$ cat config.mk
export PLATFORM = ihp-sg13g2
export DESIGN_NAME = avalon_displays7seg_writer
export DESIGN_NICKNAME = d
export VERILOG_FILES = /design/src/rtl/avalon_displays7seg_pkg.sv /design/src/rtl/avalon_displays7seg_shadow.sv /design/src/rtl/avalon_displays7seg_writer.sv
export SDC_FILE = /design/constraint.sdc
export NUM_CORES = 1
export LEC_CHECK = 0
export BUFFER_PORTS_ARGS = -buffer_cell sg13g2_buf_2
export CORE_ASPECT_RATIO = 1.2
export CORE_MARGIN = 20
export CORE_UTILIZATION = 26
export CTS_BUF_LIST = sg13g2_buf_8
export DETAILED_ROUTE_END_ITERATION = 8
export HOLD_SLACK_MARGIN = 0.06
export SKIP_CTS_REPAIR_TIMING = 1
export SYNTH_ARGS = -nofsm -noshare
export SYNTH_HDL_FRONTEND = slang
export SYNTH_SLANG_ARGS = --single-unit
$ cat constraint.sdc
create_clock -name clk -period 2.89 [get_ports clk]
set_input_delay 0.578 -clock clk [delete_from_list [all_inputs] [get_ports clk]]
set_output_delay 0.578 -clock clk [all_outputs]
set_load 0.1 [all_outputs]
$ cat src/rtl/avalon_displays7seg_pkg.sv
// -----------------------------------------------------------------------------
// avalon_displays7seg_pkg
// Shared definitions for the 7-segment display writer (Avalon-MM master).
//   state_t            : writer FSM states
//   NUM_DIGITS_DEFAULT : number of display digits
//   DIGIT_STRIDE       : byte stride between digit registers in the slave
//   BYTEENABLE_DIGIT   : byte enable used for every digit write
//   digit_addr()       : byte address of a digit register
// -----------------------------------------------------------------------------
package avalon_displays7seg_pkg;

  typedef enum logic [1:0] {
    ST_IDLE  = 2'd0,
    ST_SCAN  = 2'd1,
    ST_WRITE = 2'd2,
    ST_DONE  = 2'd3
  } state_t;

  localparam int NUM_DIGITS_DEFAULT = 8;
  localparam int DIGIT_STRIDE       = 4;

  localparam logic [3:0] BYTEENABLE_DIGIT = 4'b0001;

  // Digit i lives at base + DIGIT_STRIDE*i.
  function automatic logic [31:0] digit_addr(input logic [31:0] base,
                                             input logic [31:0] idx);
    return base + (idx * 32'(DIGIT_STRIDE));
  endfunction

endpackage

$ cat src/rtl/avalon_displays7seg_shadow.sv
// -----------------------------------------------------------------------------
// avalon_displays7seg_shadow
// Shadow copy of the nibble last written to each display digit, plus a valid
// bit per digit. Produces the dirty flag for the digit currently being scanned.
//   clk, reset : clock, asynchronous active-high reset (invalidates all digits)
//   i_idx      : digit index under inspection / being updated
//   i_nibble   : requested nibble for digit i_idx
//   i_mask     : captured per-digit update mask
//   i_wr_en    : write-update strobe; stores i_nibble at i_idx and marks valid
//   o_dirty    : digit i_idx is enabled and differs from (or lacks) its shadow
// -----------------------------------------------------------------------------
module avalon_displays7seg_shadow
  import avalon_displays7seg_pkg::*;
#(
  parameter int NUM_DIGITS = NUM_DIGITS_DEFAULT,
  parameter int IDX_W      = 3
) (
  input  logic                  clk,
  input  logic                  reset,
  input  logic [IDX_W-1:0]      i_idx,
  input  logic [3:0]            i_nibble,
  input  logic [NUM_DIGITS-1:0] i_mask,
  input  logic                  i_wr_en,
  output logic                  o_dirty
);

  logic [NUM_DIGITS-1:0] w_dirty_vec;

  genvar gi;
  generate
    for (gi = 0; gi < NUM_DIGITS; gi++) begin : g_digit
      logic [3:0] r_nibble;
      logic       r_valid;
      logic       w_sel;

      assign w_sel = (i_idx == IDX_W'(gi));

      always_ff @(posedge clk or posedge reset) begin
        if (reset) begin
          r_nibble <= 4'h0;
          r_valid  <= 1'b0;
        end else if (i_wr_en && w_sel) begin
          r_nibble <= i_nibble;
          r_valid  <= 1'b1;
        end
      end

      // Only the selected digit can contribute, so the OR below acts as a mux.
      assign w_dirty_vec[gi] = w_sel & i_mask[gi] &
                               (~r_valid | (r_nibble != i_nibble));
    end
  endgenerate

  assign o_dirty = |w_dirty_vec;

endmodule

$ cat src/rtl/avalon_displays7seg_writer.sv
// -----------------------------------------------------------------------------
// avalon_displays7seg_writer
// Avalon-MM master feeding the 8-digit 7-segment display slave. A request
// (32-bit hex value + per-digit mask) is scanned digit by digit; every enabled
// digit whose value differs from the shadow copy gets one single-word write.
//   clk, reset         : clock, asynchronous active-high reset
//   in_valid/in_ready  : request handshake (accepted only in IDLE)
//   in_data            : hex value, digit i = in_data[4i+3:4i]
//   in_mask            : bit i enables updates of digit i
//   avm_*              : Avalon-MM write master (registered outputs)
//   busy               : request in progress
//   done               : one-cycle pulse when a request completes
// -----------------------------------------------------------------------------
module avalon_displays7seg_writer
  import avalon_displays7seg_pkg::*;
#(
  parameter logic [31:0] BASE_ADDR  = 32'h0000_0000,
  parameter int          NUM_DIGITS = NUM_DIGITS_DEFAULT
) (
  input  logic                    clk,
  input  logic                    reset,
  input  logic                    in_valid,
  output logic                    in_ready,
  input  logic [4*NUM_DIGITS-1:0] in_data,
  input  logic [NUM_DIGITS-1:0]   in_mask,
  output logic [31:0]             avm_address,
  output logic                    avm_write,
  output logic [31:0]             avm_writedata,
  output logic [3:0]              avm_byteenable,
  input  logic                    avm_waitrequest,
  output logic                    busy,
  output logic                    done
);

  localparam int IDX_W = (NUM_DIGITS > 1) ? $clog2(NUM_DIGITS) : 1;
  localparam logic [IDX_W-1:0] LAST_IDX = IDX_W'(NUM_DIGITS - 1);

  state_t                  r_state;
  logic [IDX_W-1:0]        r_idx;
  logic [4*NUM_DIGITS-1:0] r_data;
  logic [NUM_DIGITS-1:0]   r_mask;
  logic                    r_in_ready;
  logic                    r_avm_write;
  logic [31:0]             r_avm_address;
  logic [31:0]             r_avm_writedata;
  logic [3:0]              r_avm_byteenable;
  logic                    r_busy;
  logic                    r_done;

  logic [3:0]              w_nibble;
  logic                    w_dirty;
  logic                    w_write_done;
  logic                    w_last;

  assign w_nibble     = r_data[{r_idx, 2'b00} +: 4];
  assign w_last       = (r_idx == LAST_IDX);
  // The slave accepts the write on the first edge without waitrequest.
  assign w_write_done = (r_state == ST_WRITE) && !avm_waitrequest;

  avalon_displays7seg_shadow #(
    .NUM_DIGITS (NUM_DIGITS),
    .IDX_W      (IDX_W)
  ) u_shadow (
    .clk      (clk),
    .reset    (reset),
    .i_idx    (r_idx),
    .i_nibble (w_nibble),
    .i_mask   (r_mask),
    .i_wr_en  (w_write_done),
    .o_dirty  (w_dirty)
  );

  always_ff @(posedge clk or posedge reset) begin
    if (reset) begin
      r_state          <= ST_IDLE;
      r_idx            <= '0;
      r_data           <= '0;
      r_mask           <= '0;
      r_in_ready       <= 1'b0;
      r_avm_write      <= 1'b0;
      r_avm_address    <= '0;
      r_avm_writedata  <= '0;
      r_avm_byteenable <= '0;
      r_busy           <= 1'b0;
      r_done           <= 1'b0;
    end else begin
      r_done <= 1'b0;
      unique case (r_state)
        ST_IDLE: begin
          r_in_ready <= 1'b1;
          r_busy     <= 1'b0;
          if (in_valid && r_in_ready) begin
            r_data     <= in_data;
            r_mask     <= in_mask;
            r_idx      <= '0;
            r_in_ready <= 1'b0;
            r_busy     <= 1'b1;
            r_state    <= ST_SCAN;
          end
        end

        ST_SCAN: begin
          if (w_dirty) begin
            // Bus outputs are set up here so they are valid for the whole
            // WRITE state and stay frozen during waitrequest.
            r_avm_write      <= 1'b1;
            r_avm_address    <= digit_addr(BASE_ADDR, 32'(r_idx));
            r_avm_writedata  <= {28'b0, w_nibble};
            r_avm_byteenable <= BYTEENABLE_DIGIT;
            r_state          <= ST_WRITE;
          end else if (w_last) begin
            r_done  <= 1'b1;
            r_state <= ST_DONE;
          end else begin
            r_idx <= r_idx + 1'b1;
          end
        end

        ST_WRITE: begin
          if (!avm_waitrequest) begin
            r_avm_write      <= 1'b0;
            r_avm_address    <= '0;
            r_avm_writedata  <= '0;
            r_avm_byteenable <= '0;
            if (w_last) begin
              r_done  <= 1'b1;
              r_state <= ST_DONE;
            end else begin
              r_idx   <= r_idx + 1'b1;
              r_state <= ST_SCAN;
            end
          end
        end

        ST_DONE: begin
          r_in_ready <= 1'b1;
          r_busy     <= 1'b0;
          r_state    <= ST_IDLE;
        end

        default: begin
          r_state <= ST_IDLE;
        end
      endcase
    end
  end

  assign in_ready       = r_in_ready;
  assign avm_write      = r_avm_write;
  assign avm_address    = r_avm_address;
  assign avm_writedata  = r_avm_writedata;
  assign avm_byteenable = r_avm_byteenable;
  assign busy           = r_busy;
  assign done           = r_done;

endmodule

# Word level (Yosys, flattened, before mapping)
# Cells that the tools add are included.
[word_totals] register_bits=157 in_bits=44
[op_classes] add_sub_neg=1 n_eq_ne=23 n_shift=1 n_mux=30 n_bitwise=32 n_reduce_logical=21
[ops] operator="$pmux W32 S2" count=2
[ops] operator="$mux W32" count=3
[ops] operator="$ne A4 B4 Y1" count=8
[ops] operator="$shiftx A32 B6 Y4" count=1
[ops] operator="$and A1 B1 Y1" count=16
[ops] operator="$eq A3 B3 Y1 const B" count=4
[ops] operator="$mux W3" count=4
[ops] operator="$logic_and A1 B1 Y1" count=10
[ops] operator="$mux W2" count=5
[ops] operator="$pmux W3 S3" count=1
[ops] operator="$mux W4" count=2
[ops] operator="$not A1 Y1" count=8
[ops] operator="$or A1 B1 Y1" count=8
[ops] operator="$pmux W1 S2" count=4
[ops] operator="$pmux W2 S4" count=1
[ops] operator="$pmux W4 S2" count=1
[ops] operator="$reduce_or A8 Y1" count=1
[ops] operator="$mux W1" count=7
[ops] operator="$eq A3 B2 Y1 const B" count=2
[ops] operator="$ne A2 B2 Y1 const B" count=3
[ops] operator="$reduce_and A3 Y1" count=2
[ops] operator="$eq A2 B2 Y1 const B" count=2
[ops] operator="$reduce_and A4 Y1" count=1
[ops] operator="$reduce_bool A2 Y1" count=2
[ops] operator="10 further kinds" count=10

# Logic depth before layout (Yosys ltp)
# Gate-level depths: netlist of run 1.
[depth] depth_word=7 depth_mapped=13 ltp_nobuf=9

# Modules after synthesis
# From an unflattened synthesis of run 1, not the netlist that was laid out.
[unflattened] hier_cells=428 hier_area_um2=8806.6
[by_module_without_submodules] module="avalon_displays7seg_writer" instances=1 cells_each=254 area_per_inst_um2=5032.8 seq_area_each_um2=2743.4
[by_module_without_submodules] module="avalon_displays7seg_shadow" instances=1 cells_each=174 area_per_inst_um2=3773.8 seq_area_each_um2=1959.6

# Least setup slack after synthesis of run 1
# Ideal clock, no wire load.
[synth_timing] path_kind="register to register" from="register r_idx[1]" to="register r_avm_writedata[0] (netlist: avm_writedata[0])" t_arrival_ns=1.725 path_slack_ns=1.043 path_stages_with_launch=13 path_cell_list="dfrbpq_1 -> buf_16 -> mux2_1 -> or2_1 -> and3_1 -> buf_2 -> a21o_1 -> a221oi_1 -> a21oi_1 -> or4_1 -> o21ai_1 -> buf_4 -> mux2_1"
[synth_between] elab_chain_len=7
[synth_rtl] element="start: declaration" line_no="avalon_displays7seg_writer.sv:39" text="logic [IDX_W-1:0] r_idx;"
[synth_rtl] element="start signal: assignment" line_no="avalon_displays7seg_writer.sv:115" text="r_idx <= r_idx + 1'b1;"
[synth_rtl] element="start signal: assignment" line_no="avalon_displays7seg_writer.sv:129" text="r_idx <= r_idx + 1'b1;"
[synth_rtl] element="$shiftx A32 B6 Y4" line_no="avalon_displays7seg_writer.sv:55" text="assign w_nibble = r_data[{r_idx, 2'b00} +: 4];"
[synth_rtl] element="$ne A4 B4 Y1" line_no="avalon_displays7seg_shadow.sv:50" text="(~r_valid | (r_nibble != i_nibble));"
[synth_rtl] element="$or A1 B1 Y1" line_no="avalon_displays7seg_shadow.sv:50"
[synth_rtl] element="$and A1 B1 Y1" line_no="avalon_displays7seg_shadow.sv:49" text="assign w_dirty_vec[gi] = w_sel & i_mask[gi] &"
[synth_rtl] element="$reduce_or A8 Y1" line_no="avalon_displays7seg_shadow.sv:54" text="assign o_dirty = |w_dirty_vec;"
[synth_rtl] element="$ne A2 B1 Y1 (no source line)"
[synth_rtl] element="$reduce_and A3 Y1 (no source line)"
[synth_rtl] element="end signal: assignment" line_no="avalon_displays7seg_writer.sv:108" text="r_avm_writedata <= {28'b0, w_nibble};"
[synth_rtl] element="end: declaration" line_no="avalon_displays7seg_writer.sv:45" text="logic [31:0] r_avm_writedata;"
# Parallel ways exist; a longest one is shown, timed or not. The select of a mux whose other input is x is not followed.
# A chain may end at the register's enable or synchronous reset.

# Final worst setup path of run 1
[layout_timing] from="register r_idx[1]" to="register r_idx[0]"
[layout_between] elab_chain_len=7
[layout_rtl] element="$shiftx A32 B6 Y4" line_no="avalon_displays7seg_writer.sv:55"
[layout_rtl] element="$ne A4 B4 Y1" line_no="avalon_displays7seg_shadow.sv:50"
[layout_rtl] element="$or A1 B1 Y1" line_no="avalon_displays7seg_shadow.sv:50"
[layout_rtl] element="$and A1 B1 Y1" line_no="avalon_displays7seg_shadow.sv:49"
[layout_rtl] element="$reduce_or A8 Y1" line_no="avalon_displays7seg_shadow.sv:54"
[layout_rtl] element="$ne A2 B2 Y1 (no source line)"
[layout_rtl] element="$reduce_and A4 Y1 (no source line)"
# Parallel ways exist; a longest one is shown, timed or not. The select of a mux whose other input is x is not followed.

==> results of run 1 <==
## worst reg2reg max path, stage by stage (launching register included)
cell,delay (ns)
sg13g2_dfrbpq_1,0.24
sg13g2_buf_1,0.20
sg13g2_mux2_1,0.17
sg13g2_nor3_2,0.05
sg13g2_nor3_2,0.22
sg13g2_buf_1,0.18
sg13g2_buf_1,0.15
sg13g2_nand3_1,0.11
sg13g2_a221oi_1,0.19
sg13g2_a21oi_1,0.14
sg13g2_or4_1,0.27
sg13g2_o21ai_1,0.37
sg13g2_a22oi_1,0.21
## flip-flops by register name, indices dropped and copies added (netlist names)
| signal | cells |
|---|---|
| avm_address | 3 |
| r_mask | 8 |
| avm_write | 1 |
| r_idx | 3 |
| u_shadow.g_digit.r_valid | 8 |
| r_state | 2 |
| r_data | 32 |
| done | 1 |
| busy | 1 |
| in_ready | 1 |
| avm_writedata | 4 |
| u_shadow.g_digit.r_nibble | 32 |
## routing by layer
metal   vias to the layer above  share of wire
Metal5                        -              0
Metal4                        0          0.038
Metal3                       97           0.43
Metal2                     1800           0.54
Metal1                     1975              -
## worst min-delay path by stage
| stage | end | cells past startpoint |
|---|---|---|
| 2_1_floorplan | u_shadow.g_digit[4].r_valid | 2 |
| 3_3_place_gp | u_shadow.g_digit[4].r_valid | 2 |
| 3_5_place_dp | u_shadow.g_digit[4].r_valid | 2 |
| 4_1_cts | u_shadow.g_digit[4].r_valid | 2 |
| 5_1_grt | u_shadow.g_digit[4].r_valid | 2 |
| 6_report | u_shadow.g_digit[4].r_valid | 2 |
## layout make-up
| type | count | area [um^2] |
|---|---|---|
| Multi-Input combinational cell | 315 | 3770 |
| Fill cell | 2392 | 25300 |
| Inverter | 22 | 127 |
| Timing Repair Buffer | 107 | 880 |
| Tie cell | 60 | 435 |
| Sequential cell | 96 | 4700 |
| Clock buffer | 17 | 401 |
## layout by cell type, fill, tap and decap left out, drive strengths merged
master and n:
and3 1, or2 11, or3 2, dfrbpq 96
a21o 24, and2 7, xnor2 8, nor2 21
nand3b 4, nor3 21, or4 2, and4 2
nor2b 2, nand2 24, inv 22, nand4 11
mux2 77, a221oi 7, nor4 3, a21oi 21
buf 124, nand2b 9, nand3 31, tielo 60
o21ai 23, a22oi 4
## cell families (layout without fill, tap and decap cells)
family	after synthesis	in the layout
compound gates	79	79
xor+xnor	8	8
buf+inv	116	146
flops	96	96
mux	77	77
other cells	1	60
simple gates	151	151
## power by group through the flow
| stage | logic, mW | registers, mW | clock network (mW) |
|---|---|---|---|
| final | 2.45 | 2.88 | 0.733 |
| after global routing | 2.68 | 2.95 | 0.793 |
| after CTS | 2.45 | 2.90 | 0.748 |
| after detailed placement | 2.43 | 2.92 | 0 |
| after global placement | 2.43 | 2.91 | 0 |
| after floorplan | 1.93 | 3.00 | 0 |
==> tab_implementation.tex, run 1 <==
\begin{tabular}{lr}
\hline
Metric & Value \\
\hline
\multicolumn{2}{l}{\textbf{Outcome}} \\
Run status & finished, violations left \\
Violations in the final reports & max-fanout violations \\
\multicolumn{2}{l}{\textbf{Synth}} \\
Cell type contributing the most total cell area after synthesis & sg13g2\_dfrbpq\_1 \\
Area share of xor/xnor cells in the synthesized design & 0.0122 \\
Synth top area share & 0.495 \\
Most frequently used cell type in the post-synthesis netlist & sg13g2\_dfrbpq\_1 \\
Post-synthesis compound-gate area fraction & 0.0894 \\
Cell types with the highest counts after synthesis & 96 x sg13g2\_dfrbpq\_1, 77 x sg13g2\_mux2\_1, 76 x sg13g2\_buf\_1 \\
Warnings, synthesis & 1 \\
Dominant combinational cell family by area after synthesis & simple AND/OR/NAND/NOR gates \\
Synthesized netlist cell count & 528 \\
Sequential share of the synthesized area & 0.495 \\
Synth area leaders & sg13g2\_dfrbpq\_1 50\%, sg13g2\_mux2\_1 15\%, sg13g2\_buf\_1 5.8\%, sg13g2\_a21o\_1 3.2\%, sg13g2\_nand3\_1 3.0\% \\
Count of unique library cells instantiated by Yosys & 36 \\
Portion of netlist area occupied by mux cells & 0.147 \\
Average cell area after synthesis & 18.0 um\^{}2 \\
Main flop type after synthesis & sg13g2\_dfrbpq\_1 \\
Flop and latch count out of synthesis & 96 \\
Netlist area before placement & 0.00950 mm\^{}2 \\
Fraction of the mapped netlist area in simple logic gates & 0.148 \\
\multicolumn{2}{l}{\textbf{Floorplanning}} \\
Floorplan row count & 54 \\
Core Region & 0.0356 mm\^{}2 \\
Die Wd & 214 um \\
Total die area & 0.0535 mm\^{}2 \\
Number of placed I/O pins & 116 \\
Die height & 249 um \\
Starting density of the core & 0.267 \\
Tap cell instance count & 0 \\
\multicolumn{2}{l}{\textbf{Critical path}} \\
Arrival time at the worst endpoint & 2.73 ns \\
Crit path launch & r\_idx[1] \\
Maximum fanout along the worst path & 7 \\
Capture point of the critical path & r\_idx[0] \\
Launch point of the worst reg-to-reg path & r\_idx[1] \\
Worst setup SP type & flop \\
Cells along the critical path & buf\_1 -> mux2\_1 -> nor3\_2 -> nor3\_2 -> buf\_1 -> buf\_1 -> nand3\_1 -> a221oi\_1 -> a21oi\_1 -> or4\_1 -> o21ai\_1 -> a22oi\_1 \\
Data required time of the critical path & 2.96 ns \\
Endpoint of the lowest-slack register-to-register path & r\_idx[0] \\
Cell with the biggest individual delay on the critical path & sg13g2\_o21ai\_1 \\
Most frequent CP cell & sg13g2\_buf\_1 \\
Setup slack, reg-to-reg & 0.23 ns \\
Cell count along the critical path & 12 \\
Type of element capturing the critical path & flop \\
Largest delay contributor family on the critical path & compound AO/OA/AOI/OAI gates \\
Delay of the slowest cell on the worst path & 0.37 ns \\
Buffers and inverters on the worst path & 3 \\
Cells on worst reg2reg path & 12 \\
Crit path kind & flop to flop \\
\multicolumn{2}{l}{\textbf{STA}} \\
Setup clock skew after layout & 0.00404 ns \\
Shortest clock period the worst path allows after layout & 2.66 ns \\
Final number of max-transition violations & 0 \\
Achievable clock frequency & 0.376 GHz \\
Fin Hold WS & 0.293 ns \\
Setup ws final & 0.230 ns \\
Fin. Hold Viols & 0 \\
Measured slew at the worst slew-check pin & 0.688 ns \\
RSZ-0062 raised after global routing & false \\
Setup tns final & 0 ns \\
Normalized max-slew margin & 0.725 \\
Number of max-fanout violations in the final report & 1 \\
Count of final setup violators & 0 \\
Period Utilization, post-route & 0.921 \\
\multicolumn{2}{l}{\textbf{Global route}} \\
Vias in the first global route & 3,991 \\
Metal4 Use GR & 0.00223 \\
Number of antenna violations at the first check in global routing & 0 \\
Metal3 Track Usage GR & 0.0789 \\
Total global routing track utilization & 0.0498 \\
Largest net degree at the start of global routing & 17 \\
First-pass GRT wire length & 29,100 um \\
Busiest grt layer & Metal2 \\
Aggregate global routing overflow & 0 \\
Global routing Metal2 resource utilization & 0.123 \\
\multicolumn{2}{l}{\textbf{Detailed routing}} \\
Number of detailed-route iterations in the first pass & 4 \\
Via count & 3,872 \\
DR WL/cell & 31.8 um \\
Metal4 Wirelength & 737 um \\
Metal2 wire length & 10,500 um \\
Sum of routed wire length over all layers & 19,600 um \\
Remaining design rule violation count & 0 \\
Antenna-violating nets left & 0 \\
Length of routed Metal3 wiring & 8380 um \\
Mean number of vias per cell & 6.28 \\
DR iter-0 viols & 238 \\
\multicolumn{2}{l}{\textbf{Final layout}} \\
Core utilization of the finished layout & 0.290 \\
Post-Layout Cell Count & 617 \\
Final cell area excluding filler cells & 0.0103 mm\^{}2 \\
Final net count & 663 \\
Ratio of cells with drive above 1 in the final layout & 0.135 \\
Area growth from synthesis to layout & 8.58\% \\
Antenna diode count & 0 \\
\multicolumn{2}{l}{\textbf{Run}} \\
Number of maximum-capacitance constraint violations & 0 \\
\multicolumn{2}{l}{\textbf{CTS}} \\
Number of buffers added by the clock tree synthesis step & 17 \\
Htree depth & 4 \\
Clock net sink count & 96 \\
Clock latency on the worst-skew pair & 0.23 ns \\
Reg clk slew, reported paths & 0.03 ns \\
TritonCTS clock tree & built \\
CTS Buffer Depth & 2 \\
Master cell of the clock root buffer & sg13g2\_buf\_8 \\
\multicolumn{2}{l}{\textbf{Place}} \\
Last weighted congestion value of the routability-driven placer & 0.521 \\
Post-DP HPWL & 16,200 um \\
DP Area & 0.00991 mm\^{}2 \\
Port Buffer Count & 55 \\
Pre-CTS setup slack & 0.302 ns \\
Number of instances in the placed design & 600 \\
\multicolumn{2}{l}{\textbf{Power}} \\
Comb power frac & 0.404 \\
Fraction of power spent switching nets & 0.338 \\
Final Power & 6.07 mW \\
Static leakage & 1620 nW \\
Worst VDD drop & 4490 uV \\
Register share of total power & 0.475 \\
Part of the total power dissipated in the clock network & 0.121 \\
Psw & 2.05 mW \\
Total power density per cell area & 588 mW/mm\^{}2 \\
Internal power contribution & 4.01 mW \\
\multicolumn{2}{l}{\textbf{Hold path}} \\
Class of the tightest hold or removal check & flop to flop \\
Worst Hold Launch & u\_shadow.g\_digit[4].r\_valid \\
\hline
\end{tabular}
Note: power is estimated with default switching activity, not from simulation.
==> inputs of run 2 (changes only) <==
CORE_UTILIZATION = 30   (was 26)
==> run 2 against run 1 <==
The flow still finishes with violations (max-fanout violations). Sequential share of layout area barely moved. Worst setup slack got worse by 0.039 ns. Cell count is 0.49% lower. Largest cell class unchanged.
==> tab_implementation.tex, run 2 (synthesis gave the netlist of run 1 again) <==
\begin{tabular}{lr}
\hline
Metric & Value \\
\hline
\multicolumn{2}{l}{\textbf{Final layout}} \\
Antenna diode count & 0 \\
Most common cell after layout, fill and taps aside & sg13g2\_dfrbpq\_1 \\
Top library cells by usage in the layout, fill and taps aside & 96 x sg13g2\_dfrbpq\_1, 77 x sg13g2\_mux2\_1, 60 x sg13g2\_tielo, 59 x sg13g2\_buf\_2, 43 x sg13g2\_buf\_1 \\
Ratio of cells with drive above 1 in the final layout & 0.142 \\
Count of fill cells added during filler insertion & 2,008 \\
Final cell area excluding filler cells & 0.0103 mm\^{}2 \\
Area growth from synthesis to layout & 8.63\% \\
Final net count & 660 \\
Top flop regs & r\_data: 32 flops, u\_shadow.g\_digit.r\_nibble: 32 flops \\
\multicolumn{2}{l}{\textbf{CTS}} \\
Master cell of the clock root buffer & sg13g2\_buf\_8 \\
Htree depth & 4 \\
Reg clk slew, reported paths & 0.03 ns \\
Number of buffers added by the clock tree synthesis step & 17 \\
Clock net sink count & 96 \\
CTS Buffer Depth & 2 \\
TritonCTS clock tree & built \\
Clock latency on the worst-skew pair & 0.23 ns \\
\multicolumn{2}{l}{\textbf{Detailed routing}} \\
Via count & 3,836 \\
DR iter-0 viols & 225 \\
DR WL/cell & 31.6 um \\
Sum of routed wire length over all layers & 19,400 um \\
Antenna-violating nets left & 0 \\
Mean number of vias per cell & 6.25 \\
Remaining design rule violation count & 0 \\
Number of detailed-route iterations in the first pass & 4 \\
\multicolumn{2}{l}{\textbf{Critical path}} \\
Cells on worst reg2reg path & 11 \\
Crit path launch & r\_idx[0] \\
Endpoint of the lowest-slack register-to-register path & avm\_writedata[1] \\
Maximum fanout along the worst path & 8 \\
Launch point of the worst reg-to-reg path & r\_idx[0] \\
Crit path kind & flop to flop \\
Capture point of the critical path & avm\_writedata[1] \\
Arrival time at the worst endpoint & 2.81 ns \\
Setup slack, reg-to-reg & 0.19 ns \\
Type of element capturing the critical path & flop \\
Data required time of the critical path & 3.00 ns \\
Worst setup SP type & flop \\
\multicolumn{2}{l}{\textbf{Floorplanning}} \\
Core Region & 0.0307 mm\^{}2 \\
Floorplan row count & 50 \\
Die height & 235 um \\
Total die area & 0.0476 mm\^{}2 \\
Tap cell instance count & 0 \\
Starting density of the core & 0.310 \\
Number of placed I/O pins & 116 \\
Die Wd & 202 um \\
\multicolumn{2}{l}{\textbf{Place}} \\
Post-DP HPWL & 15,800 um \\
Last weighted congestion value of the routability-driven placer & 0.545 \\
Pre-CTS setup slack & 0.272 ns \\
Port Buffer Count & 55 \\
DP Area & 0.00992 mm\^{}2 \\
\multicolumn{2}{l}{\textbf{STA}} \\
Period Utilization, post-route & 0.934 \\
Setup tns final & 0 ns \\
Measured slew at the worst slew-check pin & 0.706 ns \\
Shortest clock period the worst path allows after layout & 2.70 ns \\
Normalized max-slew margin & 0.719 \\
Achievable clock frequency & 0.370 GHz \\
Setup clock skew after layout & 0.00464 ns \\
Setup ws final & 0.190 ns \\
Fin. Hold Viols & 0 \\
Fin Hold WS & 0.294 ns \\
RSZ-0062 raised after global routing & false \\
Final number of max-transition violations & 0 \\
Count of final setup violators & 0 \\
Number of max-fanout violations in the final report & 1 \\
\multicolumn{2}{l}{\textbf{Run}} \\
Number of maximum-capacitance constraint violations & 0 \\
\multicolumn{2}{l}{\textbf{Power}} \\
Static leakage & 1320 nW \\
Final Power & 6.09 mW \\
Register share of total power & 0.476 \\
Worst VDD drop & 7170 uV \\
Internal power contribution & 4.02 mW \\
Total power density per cell area & 590 mW/mm\^{}2 \\
Psw & 2.07 mW \\
Part of the total power dissipated in the clock network & 0.122 \\
Fraction of power spent switching nets & 0.340 \\
Comb power frac & 0.402 \\
\multicolumn{2}{l}{\textbf{Global route}} \\
Busiest grt layer & Metal2 \\
Vias in the first global route & 3,937 \\
Number of antenna violations at the first check in global routing & 0 \\
Global routing Metal2 resource utilization & 0.141 \\
Aggregate global routing overflow & 0 \\
Total global routing track utilization & 0.0550 \\
Metal4 Use GR & 0.000845 \\
Metal3 Track Usage GR & 0.0847 \\
First-pass GRT wire length & 28,800 um \\
Largest net degree at the start of global routing & 17 \\
\multicolumn{2}{l}{\textbf{Hold path}} \\
Class of the tightest hold or removal check & flop to flop \\
\multicolumn{2}{l}{\textbf{Outcome}} \\
Run status & finished, violations left \\
Violations in the final reports & max-fanout violations \\
\hline
\end{tabular}
-- run 2: cell type report --
cell class | count | area [um^2] | area share
clock buffers | 17 | 401 | 0.0389
inverters | 22 | 127 | 0.0123
multi-input cells | 315 | 3770 | 0.365
flip-flops and latches | 96 | 4700 | 0.456
tie cells | 60 | 435 | 0.0422
repair buffers | 104 | 885 | 0.0858
-- run 2: worst min path at each step --
stage                                startpoint                     endpoint  slack [ns]  cells after the start
floorplan           u_shadow.g_digit[4].r_valid  u_shadow.g_digit[4].r_valid        0.26                      2
global placement    u_shadow.g_digit[4].r_valid  u_shadow.g_digit[4].r_valid        0.28                      2
detailed placement  u_shadow.g_digit[5].r_valid  u_shadow.g_digit[5].r_valid        0.28                      2
CTS                 u_shadow.g_digit[5].r_valid  u_shadow.g_digit[5].r_valid        0.29                      2
global route        u_shadow.g_digit[4].r_valid  u_shadow.g_digit[4].r_valid        0.31                      2
finish              u_shadow.g_digit[4].r_valid  u_shadow.g_digit[4].r_valid        0.29                      2
-- run 2: power groups by stage --
| stage | clock network [mW] | registers, mW | logic [mW] |
|---|---|---|---|
| after floorplan | 0 | 3.00 | 1.93 |
| after global placement | 0 | 2.93 | 2.42 |
| after detailed placement | 0 | 2.93 | 2.43 |
| after CTS | 0.759 | 2.91 | 2.44 |
| after global routing | 0.801 | 2.96 | 2.67 |
| final | 0.742 | 2.90 | 2.45 |
-- run 2: per-layer routing --
layer | vias up | routed length, um
Metal5 | - | 0
Metal4 | 0 | 704
Metal3 | 88 | 8390
Metal2 | 1782 | 10300
Metal1 | 1966 | -
-- run 2: per-stage QoR --
stage | utilization | instances
global placement | 0.323 | 597
global route | 0.337 | 614
floorplan | - | 587
CTS | 0.337 | 614
finish | 0.337 | 614
detailed placement | 0.323 | 597
-- run 2: worst max-delay path: stages (launching register included) --
cell	delay, ns
sg13g2_dfrbpq_1	0.29
sg13g2_buf_1	0.20
sg13g2_nand3_1	0.33
sg13g2_nor2_2	0.13
sg13g2_nor3_2	0.13
sg13g2_buf_1	0.14
sg13g2_a21o_1	0.12
sg13g2_a221oi_1	0.20
sg13g2_a21o_1	0.17
sg13g2_nand4_1	0.24
sg13g2_o21ai_1	0.40
sg13g2_mux2_1	0.24
==> inputs of run 3 (changes only) <==
CELL_PAD_IN_SITES_DETAIL_PLACEMENT = 1   (was unset)
CELL_PAD_IN_SITES_GLOBAL_PLACEMENT = 1   (was unset)
PLACE_DENSITY_LB_ADDON = 0.1   (was unset)
==> run 3 against run 2 <==
The run still ends with max-fanout violations unresolved. Clock skew is 0.0011 ns higher. Global-route usage is 0.92 points higher. Sequential share of layout area hardly changed. Wire length is 15% higher. Cell count is 0.33% higher. First-iteration DRC count is 19% lower. Worst setup slack better by 0.12 ns. Largest power group unchanged. Highest routed layer is now Metal5.
==> tab_implementation.tex, run 3 (synthesis gave the netlist of run 1 again) <==
\begin{tabular}{lr}
\hline
Metric & Value \\
\hline
\multicolumn{2}{l}{\textbf{Place}} \\
Last weighted congestion value of the routability-driven placer & 0.554 \\
Number of instances in the placed design & 599 \\
DP Area & 0.00991 mm\^{}2 \\
Post-DP HPWL & 18,200 um \\
Port Buffer Count & 55 \\
\multicolumn{2}{l}{\textbf{CTS}} \\
Clock latency on the worst-skew pair & 0.24 ns \\
Htree depth & 4 \\
Master cell of the clock root buffer & sg13g2\_buf\_8 \\
Clock net sink count & 96 \\
Reg clk slew, reported paths & 0.03 ns \\
Number of buffers added by the clock tree synthesis step & 17 \\
TritonCTS clock tree & built \\
CTS Buffer Depth & 2 \\
\multicolumn{2}{l}{\textbf{STA}} \\
Normalized max-slew margin & 0.743 \\
RSZ-0062 raised after global routing & false \\
Count of final setup violators & 0 \\
Final number of max-transition violations & 0 \\
Measured slew at the worst slew-check pin & 0.644 ns \\
Number of max-fanout violations in the final report & 1 \\
Achievable clock frequency & 0.387 GHz \\
Fin. Hold Viols & 0 \\
Setup tns final & 0 ns \\
Period Utilization, post-route & 0.893 \\
Setup clock skew after layout & 0.00577 ns \\
Shortest clock period the worst path allows after layout & 2.58 ns \\
\multicolumn{2}{l}{\textbf{Critical path}} \\
Data required time of the critical path & 3.00 ns \\
Maximum fanout along the worst path & 8 \\
Type of element capturing the critical path & flop \\
Crit path kind & flop to flop \\
Arrival time at the worst endpoint & 2.70 ns \\
Cells on worst reg2reg path & 12 \\
Worst setup SP type & flop \\
\multicolumn{2}{l}{\textbf{Detailed routing}} \\
Sum of routed wire length over all layers & 22,300 um \\
Metal4 Wirelength & 286 um \\
Mean number of vias per cell & 6.25 \\
Antenna-violating nets left & 0 \\
Number of detailed-route iterations in the first pass & 4 \\
DR WL/cell & 36.1 um \\
Metal2 wire length & 11,700 um \\
DR iter-0 viols & 183 \\
Via count & 3,852 \\
Length of routed Metal3 wiring & 10,300 um \\
Remaining design rule violation count & 0 \\
\multicolumn{2}{l}{\textbf{Global route}} \\
Vias in the first global route & 4,349 \\
First-pass GRT wire length & 33,300 um \\
Number of antenna violations at the first check in global routing & 0 \\
Total global routing track utilization & 0.0642 \\
Largest net degree at the start of global routing & 17 \\
Aggregate global routing overflow & 0 \\
\multicolumn{2}{l}{\textbf{Floorplanning}} \\
Die Wd & 202 um \\
Floorplan row count & 50 \\
Total die area & 0.0476 mm\^{}2 \\
Core Region & 0.0307 mm\^{}2 \\
Starting density of the core & 0.310 \\
Die height & 235 um \\
Tap cell instance count & 0 \\
Number of placed I/O pins & 116 \\
\multicolumn{2}{l}{\textbf{Final layout}} \\
Antenna diode count & 0 \\
Final net count & 662 \\
Top library cells by usage in the layout, fill and taps aside & 96 x sg13g2\_dfrbpq\_1, 77 x sg13g2\_mux2\_1, 60 x sg13g2\_tielo, 59 x sg13g2\_buf\_2, 47 x sg13g2\_buf\_1 \\
Post-Layout Cell Count & 616 \\
Most common cell after layout, fill and taps aside & sg13g2\_dfrbpq\_1 \\
Ratio of cells with drive above 1 in the final layout & 0.138 \\
Area growth from synthesis to layout & 8.54\% \\
Final cell area excluding filler cells & 0.0103 mm\^{}2 \\
Core utilization of the finished layout & 0.336 \\
Top flop regs & r\_data: 32 flops, u\_shadow.g\_digit.r\_nibble: 32 flops \\
\multicolumn{2}{l}{\textbf{Power}} \\
Fraction of power spent switching nets & 0.350 \\
Register share of total power & 0.466 \\
Internal power contribution & 4.02 mW \\
Static leakage & 1270 nW \\
Final Power & 6.18 mW \\
Psw & 2.16 mW \\
Comb power frac & 0.411 \\
Part of the total power dissipated in the clock network & 0.123 \\
Total power density per cell area & 599 mW/mm\^{}2 \\
Worst VDD drop & 3900 uV \\
\multicolumn{2}{l}{\textbf{Hold path}} \\
Instance count along the most critical hold path & 2 \\
Class of the tightest hold or removal check & flop to flop \\
\multicolumn{2}{l}{\textbf{Outcome}} \\
Run status & finished, violations left \\
Violations in the final reports & max-fanout violations \\
\multicolumn{2}{l}{\textbf{Run}} \\
Number of maximum-capacitance constraint violations & 0 \\
\hline
\end{tabular}
==> run 3: per-stage QoR <==
step | hold WS [ns] | setup slack [ns]
global route | 0.324 | 0.0349
global placement | 0.290 | 0.296
finish | 0.295 | 0.308
floorplan | 0.260 | 0.449
CTS | 0.300 | 0.241
detailed placement | 0.292 | 0.263
==> run 3: power groups by stage <==
stage	sequential, mW	clock, mW	combinational (mW)
floorplan	3.00	0	1.93
global placement	2.91	0	2.56
detailed placement	2.91	0	2.56
CTS	2.90	0.778	2.57
global route	2.95	0.820	2.80
finish	2.88	0.757	2.54
==> run 3: cell type report <==
type                            count  area [um^2]
Inverter                           22          127
Fill cell                        2178        20400
Clock buffer                       17          401
Timing Repair Buffer              106          876
Multi-Input combinational cell    315         3770
Tie cell                           60          435
Sequential cell                    96         4700
==> run 3: critical path: stages (launching register included) <==
cell	delay, ns
sg13g2_dfrbpq_1	0.21
sg13g2_buf_1	0.20
sg13g2_nand2b_1	0.12
sg13g2_nand3_1	0.18
sg13g2_a21o_1	0.27
sg13g2_buf_1	0.18
sg13g2_a21o_1	0.15
sg13g2_a221oi_1	0.20
sg13g2_a21oi_1	0.15
sg13g2_or4_1	0.28
sg13g2_o21ai_1	0.11
sg13g2_buf_1	0.20
sg13g2_mux2_1	0.20
==> run 3: routing by layer <==
| layer | track usage | vias to the layer above | part of all wire |
|---|---|---|---|
| Metal1 | - | 1968 | - |
| Metal5 | 0 | - | 0.00022 |
| Metal4 | 0.000657 | 2 | 0.013 |
| Metal2 | 0.156 | 1842 | 0.52 |
| Metal3 | 0.106 | 40 | 0.46 |
==> run 3: final timing paths <==
kind	to	from	slack [ns]
min in group asynchronous	r_data[17]	reset	0.66
min	u_shadow.g_digit[6].r_valid	u_shadow.g_digit[6].r_valid	0.30
max	avm_writedata[1]	r_idx[1]	0.31
max in group asynchronous	u_shadow.g_digit[5].r_nibble[1]	reset	1.54
min reg2reg	u_shadow.g_digit[6].r_valid	u_shadow.g_digit[6].r_valid	0.30
max reg2reg	avm_writedata[1]	r_idx[1]	0.31
